### src/rtl/burst_arb.sv
// Two-source round-robin burst arbiter feeding the weighting datapath input port.
// A frame is NUM_BURSTS bursts of BURST_LEN samples, then a wait for the datapath's out_done.
module burst_arb #(
    parameter int BURST_LEN  = 12,
    parameter int GAP_LEN    = 3,
    parameter int NUM_BURSTS = 10,
    parameter int DW         = 12,
    parameter int WW         = 4
) (
    input  logic          clk,
    input  logic          rst,
    input  logic          start,
    input  logic          req0,
    input  logic          req1,
    input  logic [DW-1:0] s0_data_i,
    input  logic [DW-1:0] s0_data_q,
    input  logic [WW-1:0] s0_w_i,
    input  logic [WW-1:0] s0_w_q,
    input  logic [DW-1:0] s1_data_i,
    input  logic [DW-1:0] s1_data_q,
    input  logic [WW-1:0] s1_w_i,
    input  logic [WW-1:0] s1_w_q,
    output logic          rd0,
    output logic          rd1,
    input  logic          out_done,
    output logic [DW-1:0] in_data_i,
    output logic [DW-1:0] in_data_q,
    output logic [WW-1:0] in_w_i,
    output logic [WW-1:0] in_w_q,
    output logic          in_en,
    output logic          gnt_id,
    output logic [3:0]    burst_cnt,
    output logic          busy,
    output logic          done
);

    typedef enum logic [2:0] {IDLE, ARB, SEND, GAP, DRAIN, DONE} state_t;

    state_t        state_q;
    logic          ptr_q, gnt_q, done_seen_q, in_en_q, busy_q, done_q;
    logic [3:0]    smp_cnt_q, gap_cnt_q, burst_cnt_q, burst_cnt_d;
    logic [DW-1:0] data_i_q, data_q_q;
    logic [WW-1:0] w_i_q, w_q_q;
    logic          arb_win;

    // Lone requester wins outright; on contention the pointer decides.
    assign arb_win     = (req0 && req1) ? ptr_q : req1;
    assign burst_cnt_d = burst_cnt_q + 4'd1;

    assign rd0 = (state_q == SEND) && !gnt_q;
    assign rd1 = (state_q == SEND) &&  gnt_q;

    always_ff @(posedge clk or posedge rst) begin
        if (rst) begin
            state_q     <= IDLE;
            ptr_q       <= 1'b0;
            gnt_q       <= 1'b0;
            done_seen_q <= 1'b0;
            in_en_q     <= 1'b0;
            busy_q      <= 1'b0;
            done_q      <= 1'b0;
            smp_cnt_q   <= '0;
            gap_cnt_q   <= '0;
            burst_cnt_q <= '0;
            data_i_q    <= '0;
            data_q_q    <= '0;
            w_i_q       <= '0;
            w_q_q       <= '0;
        end else begin
            in_en_q <= 1'b0;
            done_q  <= 1'b0;
            // Latch out_done early so a pulse arriving mid-frame is not lost.
            if (state_q != IDLE && out_done)
                done_seen_q <= 1'b1;
            case (state_q)
                IDLE: if (start) begin
                    state_q     <= ARB;
                    busy_q      <= 1'b1;
                    burst_cnt_q <= '0;
                    done_seen_q <= 1'b0;
                end
                ARB: if (req0 || req1) begin
                    gnt_q     <= arb_win;
                    ptr_q     <= ~arb_win;
                    smp_cnt_q <= '0;
                    state_q   <= SEND;
                end
                SEND: begin
                    in_en_q   <= 1'b1;
                    data_i_q  <= gnt_q ? s1_data_i : s0_data_i;
                    data_q_q  <= gnt_q ? s1_data_q : s0_data_q;
                    w_i_q     <= gnt_q ? s1_w_i    : s0_w_i;
                    w_q_q     <= gnt_q ? s1_w_q    : s0_w_q;
                    smp_cnt_q <= smp_cnt_q + 4'd1;
                    if (smp_cnt_q == 4'(BURST_LEN - 1)) begin
                        burst_cnt_q <= burst_cnt_d;
                        gap_cnt_q   <= '0;
                        if (burst_cnt_d == 4'(NUM_BURSTS))
                            state_q <= DRAIN;
                        else if (GAP_LEN == 0)
                            state_q <= ARB;
                        else
                            state_q <= GAP;
                    end
                end
                GAP: begin
                    gap_cnt_q <= gap_cnt_q + 4'd1;
                    if (gap_cnt_q == 4'(GAP_LEN - 1))
                        state_q <= ARB;
                end
                DRAIN: if (out_done || done_seen_q) begin
                    state_q <= DONE;
                    done_q  <= 1'b1;
                end
                DONE: begin
                    state_q <= IDLE;
                    busy_q  <= 1'b0;
                end
                default: state_q <= IDLE;
            endcase
        end
    end

    assign in_data_i = data_i_q;
    assign in_data_q = data_q_q;
    assign in_w_i    = w_i_q;
    assign in_w_q    = w_q_q;
    assign in_en     = in_en_q;
    assign gnt_id    = gnt_q;
    assign burst_cnt = burst_cnt_q;
    assign busy      = busy_q;
    assign done      = done_q;

endmodule

### config.mk
export PLATFORM = ihp-sg13g2
export DESIGN_NAME = burst_arb
export DESIGN_NICKNAME = d
export VERILOG_FILES = /design/src/rtl/burst_arb.sv
export SDC_FILE = /design/constraint.sdc
export NUM_CORES = 1
export LEC_CHECK = 0
export BUFFER_PORTS_ARGS = -buffer_cell sg13g2_buf_2
export CAP_MARGIN = 10
export CORE_MARGIN = 24
export CORE_UTILIZATION = 45
export DETAILED_ROUTE_END_ITERATION = 16
export PLACE_DENSITY = 0.77
export SETUP_SLACK_MARGIN = 0.02
export SYNTH_ARGS = -nofsm -noshare
export SYNTH_HDL_FRONTEND = slang
export SYNTH_SLANG_ARGS = --single-unit
export TNS_END_PERCENT = 50
### constraint.sdc
create_clock -name clk -period 1.8 [get_ports clk]
set_clock_uncertainty 0.15 [all_clocks]
set_input_delay 0.36 -clock clk [delete_from_list [all_inputs] [get_ports clk]]
set_output_delay 0.36 -clock clk [all_outputs]
set_load 0.02 [all_outputs]
==> results of run 1 <==
-- path summary, 6_finish.rpt --
path	to	slack (ns)	cells past startpoint
min	in_data_i[5]	0.13	2
min in group asynchronous	state_q[2]	0.35	2
max in group asynchronous	in_data_i[5]	0.77	4
min reg2reg	in_data_i[5]	0.13	2
max reg2reg	in_data_i[4]	0.46	6
max	rd0	0.28	4
-- cells by family (layout without fill, tap and decap cells) --
logic type	Yosys count	in the layout	share of synthesized area (%)
multiplexers	4	4	1.47
XOR/XNOR	1	1	0.294
buffers and inverters	27	166	4.92
AO/OA/AOI/OAI	90	90	17.0
AND/OR/NAND/NOR	133	133	23.8
flip-flops	53	53	52.6
-- power by group --
part	internal, uW	switching (uW)
Sequential	2300	213
Clock	189	248
Combinational	728	1080
-- registers in the layout, indices dropped and copies added (netlist names), 3 cells and up --
register	count
burst_cnt	4
gap_cnt_q	4
in_data_i	12
in_data_q	12
in_w_i	4
in_w_q	4
smp_cnt_q	4
state_q	3
-- cells in the final DEF, fill, tap and decap left out, types with 2 or more instances in the layout --
master	instances
buf_2	112
dfrbpq_1	53
nand2_1	43
o21ai_1	42
a21oi_1	42
and2_1	37
buf_1	32
nor2_1	14
nand3_1	13
inv_1	11
buf_4	9
nor2b_1	5
mux2_1	4
nand3b_1	3
and3_1	3
a21o_1	3
nand2b_2	2
nor2_2	2
nor3_1	2
or3_1	2
or2_1	2
a221oi_1	2
-- metal layers --
| layer | up-vias | wire length [um] | part of all wire [%] | global-route usage [%] |
|---|---|---|---|---|
| Metal1 | 1363 | - | - | - |
| Metal2 | 1100 | 6720 | 58 | 19.4 |
| Metal3 | 46 | 4440 | 38 | 9.33 |
| Metal4 | 0 | 435 | 3.8 | 0 |
| Metal5 | - | 0 | 0 | 0 |
-- stage by stage --
step | power, uW | worst slack (ns) | hold slack, ns | instances
finish | 4760 | 0.276 | 0.135 | 447
global route | 5100 | 0.155 | 0.157 | 447
CTS | 4800 | 0.250 | 0.138 | 447
detailed placement | 4370 | 0.476 | 0.125 | 435
global placement | 4300 | 0.532 | 0.122 | 435
floorplan | 3720 | 0.154 | 0.123 | 308
-- final cells by class --
type / count / area share, %
inverter: 9 / 0.882
clock inverter: 3 / 0.265
multi-input combinational: 228 / 34.0
timing repair buffer: 145 / 20.6
sequential: 53 / 42.1
clock buffer: 9 / 2.12
-- critical path, stage by stage (launching register included) --
cell	delay (ns)
dfrbpq_1	0.24
inv_1	0.13
nand2_1	0.19
nor2_1	0.10
buf_2	0.12
==> impl_metrics.csv, run 1 <==
group,metric,value,unit
cells_and_area,multi_input_area,2100,um2
die,fp.dieArea,23300,um2
die,io_pins,112,
sta,tightest_slew,0.233,ns
cells_and_area,antennaDiodeCount,0,
cts,postCtsSetupBuffers,0,
worst_setup_path,crit_required,1.29,ns
cts,h-tree-depth,3,
worst_hold_path,hp-class,"flop to flop",
global_routing,antenna_found_initial,0,
placed_design,dpl_cell_area,6020,um2
placed_design,routabilityCongestion,0.559,
yosys,yosysTopAreaCell,"dfrbpq_1",
sta,fin_crit_sh,84.6,%
detailed_routing,wl,11600,um
worst_setup_path,arrival,1.01,ns
cells_and_area,final_core_util,57.8,%
global_routing,grt_max_degree,9,
die,initial_core_util,46.3,%
cts,cts-hold-fix-buffers,0,
power_and_ir_drop,powerDensity,771,nW/um2
yosys,synth_commonest_cells,"dfrbpq_1, nand2_1, a21oi_1, o21ai_1, and2_1",
yosys,netlist_area,4940,um2
detailed_routing,routedWlPerCell,25.9,um
detailed_routing,detail-route-antenna-nets,0,
cts,clkTransAtPathRegs,0.05,ns
worst_setup_path,crit_type,"flop to output port",
placed_design,port_buffers,111,
cells_and_area,nets,516,
cts,cts-root-buf,"buf_4",
yosys,yosys-top-cells-area,"dfrbpq_1, a21oi_1, o21ai_1",
yosys,synth_nets,378,
cts,cts_resized,0,
cells_and_area,area_growth,24.9,%
sta,slew_violations,0,
yosys,synth_seq_area_share,52.6,%
sta,drv_fanout,0,
die,die_w,153,um
sta,slew_headroom,90.7,%
detailed_routing,drt-vias-per-instance,5.61,
detailed_routing,drc,0,
worst_hold_path,hp-start,"in_data_i[5]",
global_routing,grt_usage,6.90,%
die,taps,0,
detailed_routing,drt_iter0_markers,210,
global_routing,grt_pass1_vias,2610,
sta,fin_crit,1.52,ns
worst_setup_path,crit_fanout,6,
cells_and_area,drive_gt1_share,28.9,%
die,core_area,10700,um2
yosys,yosys_warnings,1,
cts,cts.sinks,53,
job,cap_violations,0,
yosys,synth_top_area_share,52.6,%
cells_and_area,n_fill_cell,606,
yosys,yosysUniqueCellTypes,31,
placed_design,dp_hpwl,9810,um
cts,numCtsBuffers,9,
cts,clockBufferDepth,2,
cells_and_area,final_cell_area,6170,um2
cells_and_area,ff_latch_area,2600,um2
detailed_routing,firstDrtPassIters,6,
worst_setup_path,cp-startpoint,"state_q[0]",
yosys,syn_inst,308,
power_and_ir_drop,p_leak,0.314,uW
sta,setup_violations,0,
sta,fin_setup_tns,0,ns
cts,cts_tree,"done",
status,status,"finished clean",
sta,hold_violations,0,
worst_setup_path,start_kind,"flop",
global_routing,grt_overflow,0,
yosys,synth_top_flop_cell,"dfrbpq_1",
die,rows,27,
detailed_routing,vias,2509,
yosys,syn_avg_cell_area,16.0,um2
yosys,synth.most_common_cell,"dfrbpq_1",
power_and_ir_drop,peakVddDrop,6.57,mV
cts,clk_latency,0.23,ns
global_routing,grt_pass1_wl,18100,um
die,die_h,153,um
sta,rsz0062_at_grt,"no",
sta,max_freq,0.656,GHz
yosys,ys_ff_latch,53,
worst_setup_path,end_kind,"output port",
worst_setup_path,rr_startpoint,"state_q[0]",
(Power assumes the default switching activity.)
==> run 2: changes to the inputs <==
==> constraint.sdc (replaced) <==
create_clock -name clk -period 1.6 [get_ports clk]
set_clock_uncertainty 0.15 [all_clocks]
set_input_delay 0.32 -clock clk [delete_from_list [all_inputs] [get_ports clk]]
set_output_delay 0.32 -clock clk [all_outputs]
set_load 0.02 [all_outputs]
==> run 2 against run 1 <==
Global-route usage shrank 0.10 points. First-iteration DRC count shrank 24%. Non-clock buffer count grew 3. Power grew 13%. Hold slack lost 0.00070 ns. Sequential cell count is the same. Wire length shrank 0.33%. Critical path type unchanged. Critical endpoint is now rd1. Highest routed layer unchanged.
==> impl_metrics.csv, run 2 (synthesis results as in run 1) <==
group,metric,value,unit
detailed_routing,drt_iter0_markers,159,
cts,cts-root-buf,"buf_4",
global_routing,grt_pass1_vias,2633,
cells_and_area,drive_gt1_share,29.3,%
placed_design,routabilityCongestion,0.554,
detailed_routing,firstDrtPassIters,4,
sta,fin_setup_tns,0,ns
detailed_routing,metal4_length,304,um
power_and_ir_drop,peakVddDrop,7.71,mV
power_and_ir_drop,seqPwrFrac,52.5,%
worst_setup_path,r2r_end,"in_w_q[0]",
detailed_routing,vias,2551,
cts,clockBufferDepth,2,
worst_setup_path,crit_chain,"inv_1 -> nor2_1 -> buf_2",
sta,fin_crit,1.38,ns
sta,slew_headroom,90.5,%
worst_setup_path,critPathMaxStageDelay,0.27,ns
cts,numCtsBuffers,9,
cts,h-tree-depth,3,
cells_and_area,most-common-layout-cells,"buf_2, dfrbpq_1, nand2_1, o21ai_1, a21oi_1",
cts,clk_latency,0.23,ns
sta,max_freq,0.726,GHz
global_routing,grt_pass1_wl,18100,um
job,cap_violations,0,
worst_setup_path,rr_worst_depth,7,
placed_design,port_buffers,111,
sta,hold_slack,0.134,ns
power_and_ir_drop,p_leak,0.306,uW
sta,drv_fanout,0,
worst_setup_path,cp-startpoint,"gnt_id",
sta,rsz0062_at_grt,"no",
power_and_ir_drop,swShare,32.3,%
worst_setup_path,slowest_stage,"dfrbpq_1",
die,die_w,153,um
global_routing,antenna_found_initial,0,
detailed_routing,drt-vias-per-instance,5.67,
cells_and_area,n_fill_cell,628,
die,io_pins,112,
power_and_ir_drop,pwr-share-clk,9.0,%
cells_and_area,area_growth,25.3,%
worst_hold_path,hp-class,"flop to flop",
die,taps,0,
detailed_routing,wl_metal3,4790,um
worst_setup_path,reg2reg_slack,0.25,ns
die,rows,27,
worst_setup_path,crit_type,"flop to output port",
cells_and_area,layout_commonest_cell,"buf_2",
worst_setup_path,crit_required,1.13,ns
status,status,"finished clean",
worst_setup_path,end_kind,"output port",
cts,cts_resized,0,
sta,fin_crit_sh,86.1,%
sta,slew_violations,0,
power_and_ir_drop,p_sw,1740,uW
worst_setup_path,start_kind,"flop",
die,die_h,153,um
power_and_ir_drop,powerDensity,869,nW/um2
cts,postCtsSetupBuffers,0,
cells_and_area,multi_input_area,2100,um2
cts,cts_tree,"done",
power_and_ir_drop,p_total,5380,uW
worst_setup_path,cp.depth,3,
die,core_area,10700,um2
detailed_routing,wl_metal2,6460,um
cts,clkTransAtPathRegs,0.05,ns
cells_and_area,nets,519,
worst_setup_path,path_delay_family,"buffers and inverters",
detailed_routing,drc,0,
global_routing,grt_max_degree,9,
worst_setup_path,arrival,0.91,ns
worst_setup_path,rr_startpoint,"state_q[0]",
detailed_routing,routedWlPerCell,25.7,um
sta,hold_violations,0,
global_routing,grt_overflow,0,
die,fp.dieArea,23300,um2
placed_design,dp_hpwl,9810,um
placed_design,dp_cells,438,
worst_setup_path,crit_fanout,8,
power_and_ir_drop,internal-power,3640,uW
sta,tightest_slew,0.237,ns
cts,cts.sinks,53,
cts,cts-hold-fix-buffers,0,
cells_and_area,antennaDiodeCount,0,
cells_and_area,ff_latch_area,2600,um2
cells_and_area,instances_no_fill,450,
sta,setup_violations,0,
worst_setup_path,cp-endpoint,"rd1",
cells_and_area,final_core_util,58.0,%
detailed_routing,wl,11600,um
detailed_routing,detail-route-antenna-nets,0,
die,initial_core_util,46.3,%
power_and_ir_drop,comb_power_share,38.4,%
worst_setup_path,critPathBufInv,2,
global_routing,grt_usage,6.79,%
-- run 2: cell types whose count changed in the layout (fill, tap and decap cells not counted), sizes merged --
cell / delta
buf: +3
-- run 2: how the worst min path moves through the flow --
| stage | slack, ns | from | endpoint | depth (start not counted) |
|---|---|---|---|---|
| 2_1_floorplan | 0.12 | gap_cnt_q[2] | gap_cnt_q[2] | 2 |
| 3_3_place_gp | 0.12 | in_data_q[0] | in_data_q[0] | 2 |
| 3_5_place_dp | 0.13 | in_w_i[2] | in_w_i[2] | 2 |
| 4_1_cts | 0.14 | in_w_i[2] | in_w_i[2] | 2 |
| 5_1_grt | 0.14 | s0_data_i[3] | in_data_i[3] | 3 |
| 6_report | 0.13 | in_data_q[10] | in_data_q[10] | 2 |
-- run 2: worst reg2reg max path, stage by stage (launching register included) --
cell      delay, ns
dfrbpq_1       0.24
inv_1          0.13
nand2_1        0.09
buf_4          0.13
buf_1          0.15
buf_1          0.19
nand2_1        0.10
o21ai_1        0.05
-- run 2: power by group through the flow --
stage / sequential (uW) / clock [uW] / combinational (uW)
2_1_floorplan: 3030 / 0 / 1150
5_1_grt: 2880 / 545 / 2310
3_5_place_dp: 2850 / 0 / 2090
6_report: 2820 / 486 / 2070
3_3_place_gp: 2840 / 0 / 2030
4_1_cts: 2830 / 499 / 2090
-- run 2: layout make-up --
class	count	share of cell area, %
multi-input combinational	228	33.9
clock inverter	3	0.264
clock buffer	9	2.11
sequential	53	42.0
inverter	9	0.909
timing repair buffer	148	20.8
-- run 2: stage by stage --
step | setup WS [ns] | instance area, um2
after global placement | 0.287 | 6040
after floorplan | 0.335 | 4940
after global routing | 0.0897 | 6190
final | 0.222 | 6190
after detailed placement | 0.265 | 6040
after CTS | 0.186 | 6190
-- run 2: routing by layer --
metal   track usage [%]  share of wire [%]
Metal2             18.2                 56
Metal3             9.94                 41
Metal4           0.0193                2.6
Metal5                0                  0
